===== config.mk =====
export PLATFORM = ihp-sg13g2
export DESIGN_NAME = pc_seq_ctrl
export DESIGN_NICKNAME = d
export VERILOG_FILES = /design/src/rtl/pc_seq_ctrl.sv
export SDC_FILE = /design/constraint.sdc
export NUM_CORES = 1
export LEC_CHECK = 0
export ABC_AREA = 1
export BUFFER_PORTS_ARGS = -buffer_cell sg13g2_buf_2
export CAP_MARGIN = 20
export CORE_MARGIN = 20
export CORE_UTILIZATION = 55
export DETAILED_ROUTE_END_ITERATION = 6
export PLACE_DENSITY_LB_ADDON = 0.05
export SLEW_MARGIN = 25
export SYNTH_ARGS = -nofsm -noshare
export SYNTH_HDL_FRONTEND = slang
export SYNTH_SLANG_ARGS = --single-unit

===== constraint.sdc =====
create_clock -name clk -period 3.45 [get_ports clk]
set_input_delay 0.69 -clock clk [delete_from_list [all_inputs] [get_ports clk]]
set_output_delay 0.69 -clock clk [all_outputs]
set_load 0.01 [all_outputs]

===== src/rtl/pc_seq_ctrl.sv =====
// pc_seq_ctrl: fetch/execute sequencer driving the PC block, with a small return-address stack
// for call/ret and a saturating retired-instruction counter.
module pc_seq_ctrl #(
    parameter int ADDR_W    = 16,
    parameter int RAS_DEPTH = 4
) (
    input  logic              clk,
    input  logic              reset,
    input  logic              start,
    input  logic [ADDR_W-1:0] cur_instr_addr,
    output logic              imem_req,
    input  logic              imem_ack,
    input  logic [2:0]        br_op,
    input  logic              br_cond,
    input  logic [ADDR_W-1:0] br_target,
    output logic              pc_enable,
    output logic              pc_reset,
    output logic [1:0]        pc_jump_mode,
    output logic              pc_cond_skip,
    output logic [ADDR_W-1:0] pc_jump_addr,
    output logic              busy,
    output logic              done,
    output logic              ras_overflow,
    output logic              ras_underflow,
    output logic [15:0]       instr_count
);
    localparam int IDX_W = $clog2(RAS_DEPTH);
    localparam int SP_W  = IDX_W + 1;
    typedef enum logic [2:0] {IDLE, CLEAR, FETCH, EXEC, DONE} state_t;
    state_t state, state_n;
    logic [2:0]        op_q;
    logic              cond_q;
    logic [ADDR_W-1:0] target_q, ret_q;
    logic [ADDR_W-1:0] ras [RAS_DEPTH];
    logic [SP_W-1:0]   sp, sp_m1;
    logic              full, empty, ovf, unf, stop, push, pop;
    assign sp_m1 = sp - 1'b1;
    assign full  = sp == SP_W'(RAS_DEPTH);
    assign empty = sp == '0;
    assign ovf   = op_q == 3'd4 && full;
    assign unf   = op_q == 3'd5 && empty;
    assign stop  = ovf || unf || op_q == 3'd6;
    always_comb begin
        state_n      = state;
        imem_req     = 1'b0;
        pc_enable    = 1'b0;
        pc_reset     = 1'b0;
        pc_jump_mode = 2'b00;
        pc_cond_skip = 1'b0;
        pc_jump_addr = '0;
        busy         = 1'b0;
        done         = 1'b0;
        push         = 1'b0;
        pop          = 1'b0;
        case (state)
            IDLE:  state_n = start ? CLEAR : IDLE;
            CLEAR: begin
                busy     = 1'b1;
                pc_reset = 1'b1;
                state_n  = FETCH;
            end
            FETCH: begin
                busy     = 1'b1;
                imem_req = 1'b1;
                state_n  = imem_ack ? EXEC : FETCH;
            end
            EXEC: begin
                busy         = 1'b1;
                pc_enable    = !stop;
                state_n      = stop ? DONE : FETCH;
                push         = op_q == 3'd4 && !full;
                pop          = op_q == 3'd5 && !empty;
                pc_jump_mode = op_q == 3'd1 ? 2'b01 :
                               op_q == 3'd2 ? 2'b10 :
                               (op_q == 3'd3 || push || pop) ? 2'b11 : 2'b00;
                pc_cond_skip = op_q == 3'd1 && cond_q;
                pc_jump_addr = pop ? ras[sp_m1[IDX_W-1:0]] :
                               (op_q == 3'd3 || push) ? target_q : '0;
            end
            DONE: begin
                done    = 1'b1;
                state_n = start ? CLEAR : DONE;
            end
            default: state_n = IDLE;
        endcase
    end
    always_ff @(posedge clk or posedge reset) begin
        if (reset) begin
            state         <= IDLE;
            op_q          <= '0;
            cond_q        <= 1'b0;
            target_q      <= '0;
            ret_q         <= '0;
            sp            <= '0;
            instr_count   <= '0;
            ras_overflow  <= 1'b0;
            ras_underflow <= 1'b0;
            for (int i = 0; i < RAS_DEPTH; i++) ras[i] <= '0;
        end else begin
            state <= state_n;
            if (state == FETCH && imem_ack) begin
                op_q     <= br_op;
                cond_q   <= br_cond;
                target_q <= br_target;
                ret_q    <= cur_instr_addr + ADDR_W'(1);
            end
            if (state == CLEAR) begin
                sp            <= '0;
                instr_count   <= '0;
                ras_overflow  <= 1'b0;
                ras_underflow <= 1'b0;
            end
            if (push) begin
                ras[sp[IDX_W-1:0]] <= ret_q;
                sp                 <= sp + 1'b1;
            end
            if (pop) sp <= sp_m1;
            // stack faults end the run without retiring the offending instruction
            if (state == EXEC) begin
                ras_overflow  <= ras_overflow | ovf;
                ras_underflow <= ras_underflow | unf;
                if (!(ovf || unf) && instr_count != 16'hFFFF) instr_count <= instr_count + 1'b1;
            end
        end
    end
endmodule

==> flow_summary.json, run 1 <==
{
  "worstPathArrival_ps": 1820,
  "dp_hpwl_mm": 15.7,
  "cts_buffers": 49,
  "drt_iter0_drc": 277,
  "cts_hold_buf": 0,
  "die_y_um": 178,
  "r2r-start": "state[0]",
  "gp_congestion": 0.522,
  "clock-sinks": 124,
  "rsz0062_at_grt": "no",
  "critPathKind": "flop to primary output",
  "areaGrowthSynthToFinish_pct": 17.4,
  "n_antenna_cell": 0,
  "hp-class": "flop to flop",
  "port_buffers": 81,
  "path_clk_slew_ps": 30,
  "ios": 82,
  "grt_pass1_wl_mm": 32.6,
  "grt_use_total_pct": 8.99,
  "layout_worst_path_cycle_share_pct": 72.7,
  "fanout_violations": 1,
  "netlist_area_sq_um": 10400,
  "maxCapViolations": 0,
  "synth.distinct_cells": 26,
  "row_count": 35,
  "finalSetupViolCount": 0,
  "power_density_nw_per_um2": 364,
  "synth_top_area_share_pct": 58.3,
  "p_leak_nw": 440,
  "wl_mm": 20.4,
  "hold_end": "ras_overflow",
  "crit_family": "buffers and inverters",
  "cts_tree": "built",
  "die_area_sq_um": 31500,
  "whs_path_depth": 2,
  "relSlewSlack_pct": 87.4,
  "vias": 4978,
  "r2r_end": "ras[59]",
  "max_freq_mhz": 399,
  "grt_overflow": 0,
  "start_util_pct": 57.3,
  "postCtsSetupRepairBufs": 0,
  "cts_max_level": 5,
  "fin_nets": 848,
  "cts_root_buf": "buf_4",
  "avgSynthCellArea_sq_um": 16.1,
  "wl_metal3_mm": 8.81,
  "post_cts_resized": 0,
  "num_tap_cells": 0,
  "wl_metal2_mm": 10.8,
  "report.final.slew_viol_count": 0,
  "die_x_um": 178,
  "worst-path-max-fanout": 7,
  "min_from": "ras_overflow",
  "cp.required_ps": 2760,
  "drc": 0,
  "drive_gt1_share_pct": 17.2,
  "hold-worst-slack_ps": 287,
  "r2r_slack_ps": 1580,
  "antenna_found_initial": 0,
  "grt_pass1_vias": 5062,
  "ant_nets": 0,
  "yosysTopAreaCell": "dfrbpq_1",
  "post-route-min-period_ps": 2510,
  "setup.worst_path.start_class": "flop",
  "grt_max_degree": 17,
  "finalSetupTns_ps": 0,
  "synth_nets": 685,
  "clk_latency_ps": 420,
  "dr.pass1.iters": 4,
  "critPathMaxStageDelay_ps": 230,
  "rr_worst_depth": 11,
  "violations": "max-fanout violations",
  "status": "finished, violations left",
  "yosys-top-cells-area": "dfrbpq_1, o21ai_1, nand2_1",
  "yosys_warnings": 1,
  "core_sq_um": 18200,
  "wl_metal4_um": 787,
  "ir_drop_mv": 3.33,
  "crit_start": "sp[0]",
  "tightest_slew_ps": 316,
  "hold_violations": 0,
  "ys_ff_latch": 124,
  "crit_path_cell_trace": "nand2_1, inv_1, buf_1, buf_1, buf_1, a22oi_1, a21o_1, o21ai_1, buf_2",
  "cp-end-kind": "primary output",
  "slowest_stage": "dfrbpq_1",
  "critPathMostFrequentCell": "buf_1",
  "critPathBufInv": 5,
  "yosysSeqAreaShare_pct": 58.3,
  "clk_path_buf_depth": 3,
  "vias_per_cell": 6.15,
  "clock-skew-final_ps": 7.21,
  "wire_per_inst_um": 25.2,
  "syn_inst": 645
}
-- sequential cells by signal, summed over array words and instances (netlist names) --
signal,flops
cond_q,1
instr_count,16
op_q,3
ras,64
ras_overflow,1
ras_underflow,1
ret_q,16
sp,3
state,3
target_q,16
-- worst reg2reg max path: cells and delay by family (launching register included) --
family                 cells  stage delay (ps)
buffers and inverters      6              800
AND/OR/NAND/NOR            4              650
flip-flops                 1              180
AO/OA/AOI/OAI              1              100
-- worst max path at each step --
stage	to	slack, ps	depth (start not counted)
floorplan	cond_q	430	1
global placement	ret_q[15]	1360	11
detailed placement	ret_q[15]	1280	11
CTS	pc_jump_addr[2]	960	9
global route	pc_jump_addr[1]	730	10
finish	pc_jump_addr[2]	940	9
-- Yosys cell counts, drive strengths merged --
library cell	instances
nand4	5
nand3b	2
mux2	1
and3	1
nand2	109
nor3	22
or2	1
o21ai	99
nor2b	8
buf	30
inv	78
dfrbpq	124
xnor2	1
a22oi	33
nor2	46
a221oi	1
nor4	1
nand2b	6
a21o	15
a21oi	40
nand3	22
-- cells in the final DEF (no fill, tap or decap) --
cell and n:
a21o_1 15, a21oi_1 40, a221oi_1 1, a22oi_1 33, and3_1 1, buf_1 61
buf_2 81, buf_4 33, buf_8 16, dfrbpq_1 124, inv_1 82, mux2_1 1
nand2_1 108, nand2_2 1, nand2b_1 6, nand3_1 22, nand3b_1 2, nand4_1 5
nor2_1 44, nor2_2 2, nor2b_1 8, nor3_1 17, nor3_2 5, nor4_1 1
o21ai_1 99, or2_2 1, xnor2_1 1
-- power by group --
group	switching, mW	internal (mW)
Combinational	0.520	0.244
Clock	0.412	0.690
Sequential	0.119	2.46
Total	1.05	3.39
-- routing by layer --
metal	GRT usage (%)	up-vias	share of wire (%)
Metal1	-	2589	-
Metal3	13.7	120	43
Metal4	0	2	3.9
Metal5	0	-	0.078
Metal2	23.5	2267	53
-- cell type report --
class / count / area, sq um
Clock buffer: 49 / 856
Timing Repair Buffer: 142 / 1180
Sequential cell: 124 / 6070
Inverter: 78 / 425
Multi-Input combinational cell: 413 / 3670
Clock inverter: 4 / 21.8
Fill cell: 902 / 5940
-- kinds of logic after synthesis --
kind of cell / Yosys count / synth area share [%]
compound gates: 188 / 17.5
buf+inv: 108 / 6.41
simple gates: 223 / 17.4
mux: 1 / 0.174
flops: 124 / 58.3
xor+xnor: 1 / 0.139
-- per-stage QoR --
| step | cell area (sq um) | setup slack, ps | cells | power, mW | util, % |
|---|---|---|---|---|---|
| 4_1_cts | 12200 | 956 | 810 | 4.46 | 67.3 |
| 5_1_grt | 12200 | 732 | 810 | 4.66 | 67.3 |
| 2_1_floorplan | 10400 | 430 | 645 | 3.08 | - |
| 6_report | 12200 | 944 | 810 | 4.44 | 67.3 |
| 3_5_place_dp | 11300 | 1280 | 757 | 3.36 | 62.5 |
| 3_3_place_gp | 11300 | 1360 | 757 | 3.33 | 62.5 |
(Power assumes the default switching activity.)
==> run 2, diff against run 1 <==
- CORE_UTILIZATION: 55 -> 52
- clock period: 3.45 -> 2.11 ns (I/O delays scaled with it)
==> run 2 against run 1 <==
The flow still finishes with violations (max-fanout violations). Sequential power increased by 63%. Sequential share of layout area fell by 3.1 points. Worst hold slack lost 56 ps. Die area up 4.5%. Combinational power is 71% higher. Clock power rose to 2.9 times the previous value. Non-clock buffer count rose by 17. Via count is 1.8% higher. Global-route usage decreased by 0.31 points. Wire length is 4.5% higher. Final cell count increased by 2.1%. Clock-buffer cell count did not move. Critical path type unchanged. Largest cell class unchanged.
==> flow_summary.json, run 2 (synthesized netlist as in run 1, its figures left out) <==
{
  "wl_metal3_mm": 8.57,
  "report.final.slew_viol_count": 0,
  "die_y_um": 182,
  "vias_per_cell": 6.13,
  "cts_buffers": 49,
  "dp_hpwl_mm": 15.7,
  "clock-skew-final_ps": 4.34,
  "cts_root_buf": "buf_8",
  "regMostFlops": "ras",
  "cts_hold_buf": 0,
  "r2r-start": "state[0]",
  "design_area_sq_um": 13000,
  "post-route-min-period_ps": 1970,
  "grt_overflow": 0,
  "port_buffers": 81,
  "ir_drop_mv": 15.5,
  "r2r_slack_ps": 380,
  "maxCapViolations": 0,
  "setup.worst_path.start_class": "flop",
  "critPathKind": "flop to primary output",
  "power_density_nw_per_um2": 666,
  "power_mw": 8.67,
  "start_util_pct": 54.2,
  "clk_latency_ps": 360,
  "clk_path_buf_depth": 3,
  "p_leak_nw": 472,
  "slowest_stage": "dfrbpq_1",
  "antenna_found_initial": 0,
  "hp-class": "input port to flop",
  "grt_max_degree": 17,
  "grt_pass1_vias": 5165,
  "layout.cells.non_filler": 827,
  "rr_worst_depth": 11,
  "final_core_util_pct": 67.8,
  "hold_violations": 0,
  "areaGrowthSynthToFinish_pct": 25.1,
  "wl_mm": 21.3,
  "mostFrequentLayoutCells": "dfrbpq_1, nand2_1, o21ai_1, buf_2, inv_1",
  "die_area_sq_um": 32900,
  "fin_nets": 865,
  "worstPathArrival_ps": 1540,
  "whs_path_depth": 2,
  "min_from": "cur_instr_addr[0]",
  "grt_pass1_wl_mm": 33.3,
  "status": "finished, violations left",
  "violations": "max-fanout violations",
  "finalSetupViolCount": 0,
  "crit_start": "sp[0]",
  "drc": 0,
  "fanout_violations": 1,
  "cp-end-kind": "primary output",
  "crit_path_cell_trace": "nand2_1, inv_1, buf_1, a22oi_1, a21o_1, o21ai_1, buf_2",
  "n_antenna_cell": 0,
  "drive_gt1_share_pct": 18.5,
  "drt_iter0_drc": 241,
  "layout_worst_path_cycle_share_pct": 93.2,
  "relSlewSlack_pct": 85.5,
  "finalSetupTns_ps": 0,
  "cts_max_level": 5,
  "final_common_cell": "dfrbpq_1",
  "r2r_end": "ras[8]",
  "ios": 82,
  "cts_tree": "built",
  "die_x_um": 182,
  "path_clk_slew_ps": 30,
  "core_sq_um": 19200,
  "vias": 5070,
  "max_freq_mhz": 509,
  "rsz0062_at_grt": "no",
  "worst-path-max-fanout": 8,
  "num_tap_cells": 0,
  "critPathMaxStageDelay_ps": 230,
  "cp.required_ps": 1690,
  "wire_per_inst_um": 25.8,
  "wl_metal4_um": 489,
  "dp_cells": 764,
  "clock-sinks": 124,
  "dr.pass1.iters": 5,
  "gp_congestion": 0.507,
  "tightest_slew_ps": 365,
  "grt_use_total_pct": 8.68,
  "largest_reg_flops": 64,
  "hold_end": "ret_q[0]",
  "placed_cell_area_sq_um": 11400,
  "ant_nets": 0,
  "row_count": 36,
  "wl_metal2_mm": 12.3
}
run 2: metal layers:
layer   track usage [%]  up-vias  part of all wire, %
Metal2             23.5     2356                   57
Metal1                -     2620                    -
Metal5                0        -                0.084
Metal3             12.5       92                   40
Metal4                0        2                  2.3
run 2: where the power goes:
group	total [mW]	switching, mW	internal, mW
Clock	3.15	0.900	2.25
Sequential	4.21	0.183	4.03
Combinational	1.31	0.891	0.422
Total	8.67	1.97	6.70
run 2: how the worst max path moves through the flow:
stage,to,slack (ps),cells past startpoint
floorplan,cond_q,390,1
CTS,pc_jump_addr[5],9,9
detailed placement,ret_q[15],240,11
global route,pc_jump_addr[13],30,7
finish,pc_jump_addr[12],140,7
global placement,ret_q[15],320,11
run 2: cell type report:
| cell class | count | area [sq um] |
|---|---|---|
| Fill cell | 946 | 6170 |
| Multi-Input combinational cell | 413 | 3690 |
| Inverter | 78 | 426 |
| Clock inverter | 4 | 21.8 |
| Clock buffer | 49 | 1500 |
| Timing Repair Buffer | 159 | 1320 |
| Sequential cell | 124 | 6070 |
run 2: timing repair:
action | CTS | global route
setup endpoints to repair | 0 | 17
setup buffers | 0 | 10
gates resized for setup | 0 | 6
run 2: per-stage QoR:
step | worst slack, ps | hold slack [ps]
6_report | 144 | 231
5_1_grt | 34.2 | 218
4_1_cts | 8.93 | 212
3_5_place_dp | 236 | 277
3_3_place_gp | 316 | 271
2_1_floorplan | 393 | 268
run 2: critical path, delay by kind of cell, from the launching register on:
kind / cells / cell delay [ps]
AOI/OAI and AO/OA: 3 / 330
buffers and inverters: 3 / 520
DFF: 1 / 230
and+or+nand+nor: 1 / 100
==> run 3, diff against run 2 <==
- SETUP_SLACK_MARGIN: not set -> 0.2
==> run 3 against run 2 <==
The flow still finishes with violations (max-fanout violations). Largest power group unchanged. Worst hold slack got worse by 3.9 ps. Final area increased by 0.56%. Critical endpoint is now pc_jump_addr[5]. Die area stayed put. Global-route usage about the same. Largest cell class unchanged. Combinational power grew 5%. Clock skew increased by 1.7 ps. Worst setup slack better by 150 ps. Critical path type unchanged. Sequential cell count is the same. Sequential share of layout area shrank 0.22 points. Non-clock buffer count shrank 1. Wire length fell by 0.17%.
==> flow_summary.json, run 3 (synthesized netlist as in run 1, its figures left out) <==
{
  "status": "finished, violations left",
  "violations": "max-fanout violations",
  "ir_drop_mv": 17.0,
  "finalSetupViolCount": 0,
  "cp-end-kind": "primary output",
  "largest_reg_flops": 64,
  "drt_iter0_drc": 217,
  "cts_tree": "built",
  "cts_max_level": 5,
  "mostFrequentLayoutCells": "dfrbpq_1, nand2_1, o21ai_1, buf_2, inv_1",
  "port_buffers": 81,
  "hp-class": "input port to flop",
  "maxCapViolations": 0,
  "n_antenna_cell": 0,
  "grt_overflow": 0,
  "die_area_sq_um": 32900,
  "critPathKind": "flop to primary output",
  "ios": 82,
  "cts_buffers": 49,
  "wl_metal2_mm": 12.1,
  "clock-sinks": 124,
  "vias": 5054,
  "clk_latency_ps": 360,
  "grt_max_degree": 17,
  "ant_nets": 0,
  "clk_path_buf_depth": 3,
  "post-route-min-period_ps": 1820,
  "core_sq_um": 19200,
  "dp_cells": 764,
  "r2r_end": "instr_count[4]",
  "cp.required_ps": 1690,
  "worst-path-max-fanout": 8,
  "areaGrowthSynthToFinish_pct": 25.8,
  "worstPathArrival_ps": 1400,
  "grt_pass1_wl_mm": 33.5,
  "gp_congestion": 0.507,
  "whs_path_depth": 2,
  "grt_use_total_pct": 8.72,
  "hold_end": "ret_q[0]",
  "clock-skew-final_ps": 6.07,
  "cts_root_buf": "buf_8",
  "dr.pass1.iters": 5,
  "num_tap_cells": 0,
  "hold_violations": 0,
  "wl_mm": 21.3,
  "rr_worst_depth": 10,
  "path_clk_slew_ps": 20,
  "die_y_um": 182,
  "tightest_slew_ps": 364,
  "max_freq_mhz": 550,
  "start_util_pct": 54.2,
  "fin_nets": 864,
  "hold-worst-slack_ps": 228,
  "vias_per_cell": 6.12,
  "r2r_slack_ps": 480,
  "layout.cells.non_filler": 826,
  "fanout_violations": 1,
  "drive_gt1_share_pct": 21.1,
  "wl_metal4_um": 544,
  "min_from": "cur_instr_addr[0]",
  "relSlewSlack_pct": 85.5,
  "layout_worst_path_cycle_share_pct": 86.2,
  "row_count": 36,
  "final_core_util_pct": 68.2,
  "cts_hold_buf": 0,
  "dp_hpwl_mm": 15.7,
  "p_leak_nw": 471,
  "grt_pass1_vias": 5182,
  "regMostFlops": "ras",
  "finalSetupTns_ps": 0,
  "antenna_found_initial": 0,
  "report.final.slew_viol_count": 0,
  "final_common_cell": "dfrbpq_1",
  "setup.worst_path.start_class": "flop",
  "rsz0062_at_grt": "no",
  "r2r-start": "instr_count[0]",
  "drc": 0,
  "die_x_um": 182,
  "wire_per_inst_um": 25.8,
  "wl_metal3_mm": 8.62,
  "power_density_nw_per_um2": 666
}
## run 3: cell count changes in the layout (fill, tap and decap cells not counted), moves of 2 or more
cell      delta
inv_2        +6
buf_1        -9
buf_2        +2
dfrbpq_2     +3
dfrbpq_1     -3
buf_4        +6
inv_1        -6
## run 3: routing by layer
metal | part of all wire (%) | global-route usage, %
Metal5 | 0 | 0
Metal4 | 2.6 | 0
Metal3 | 40 | 12.6
Metal2 | 57 | 23.6
## run 3: cell type report
class                           count  area [sq um]
Clock inverter                      4          21.8
Clock buffer                       49          1500
Timing Repair Buffer              158          1360
Multi-Input combinational cell    413          3700
Sequential cell                   124          6080
Inverter                           78           437
Fill cell                         931          6100
## run 3: worst max-delay path by stage
stage,startpoint,to,slack [ps],cells past startpoint
detailed placement,cur_instr_addr[0],ret_q[15],240,11
CTS,sp[1],pc_jump_addr[6],210,6
finish,op_q[0],pc_jump_addr[5],290,9
global route,sp[1],pc_enable,200,9
global placement,cur_instr_addr[0],ret_q[15],320,11
floorplan,reset,cond_q,390,1
## run 3: worst max-delay path, cell delays in order (launching register included)
cell and delay, ps:
dfrbpq_2 200, inv_1 50, nor3_1 100, inv_1 70
a21oi_2 90, nand2_2 90, buf_4 120, a21o_1 150
o21ai_1 60, buf_2 110
## run 3: what timing repair did
| action | CTS | global route |
|---|---|---|
| setup endpoints to repair | 17 | 33 |
| resized for setup | 10 | 20 |
| setup buffers | 4 | 5 |
| pin swaps | 1 | 4 |
## run 3: where the power goes
| group | total (mW) | internal, mW | switching (mW) |
|---|---|---|---|
| clock network | 3.14 | 2.25 | 0.895 |
| logic | 1.37 | 0.461 | 0.905 |
| registers | 4.22 | 4.03 | 0.183 |
## run 3: per-stage QoR
stage | power, mW | setup slack, ps | area (sq um)
2_1_floorplan | 5.02 | 393 | 10400
3_3_place_gp | 5.46 | 316 | 11400
3_5_place_dp | 5.50 | 236 | 11400
4_1_cts | 8.70 | 209 | 13000
5_1_grt | 9.08 | 204 | 13100
6_report | 8.73 | 291 | 13100
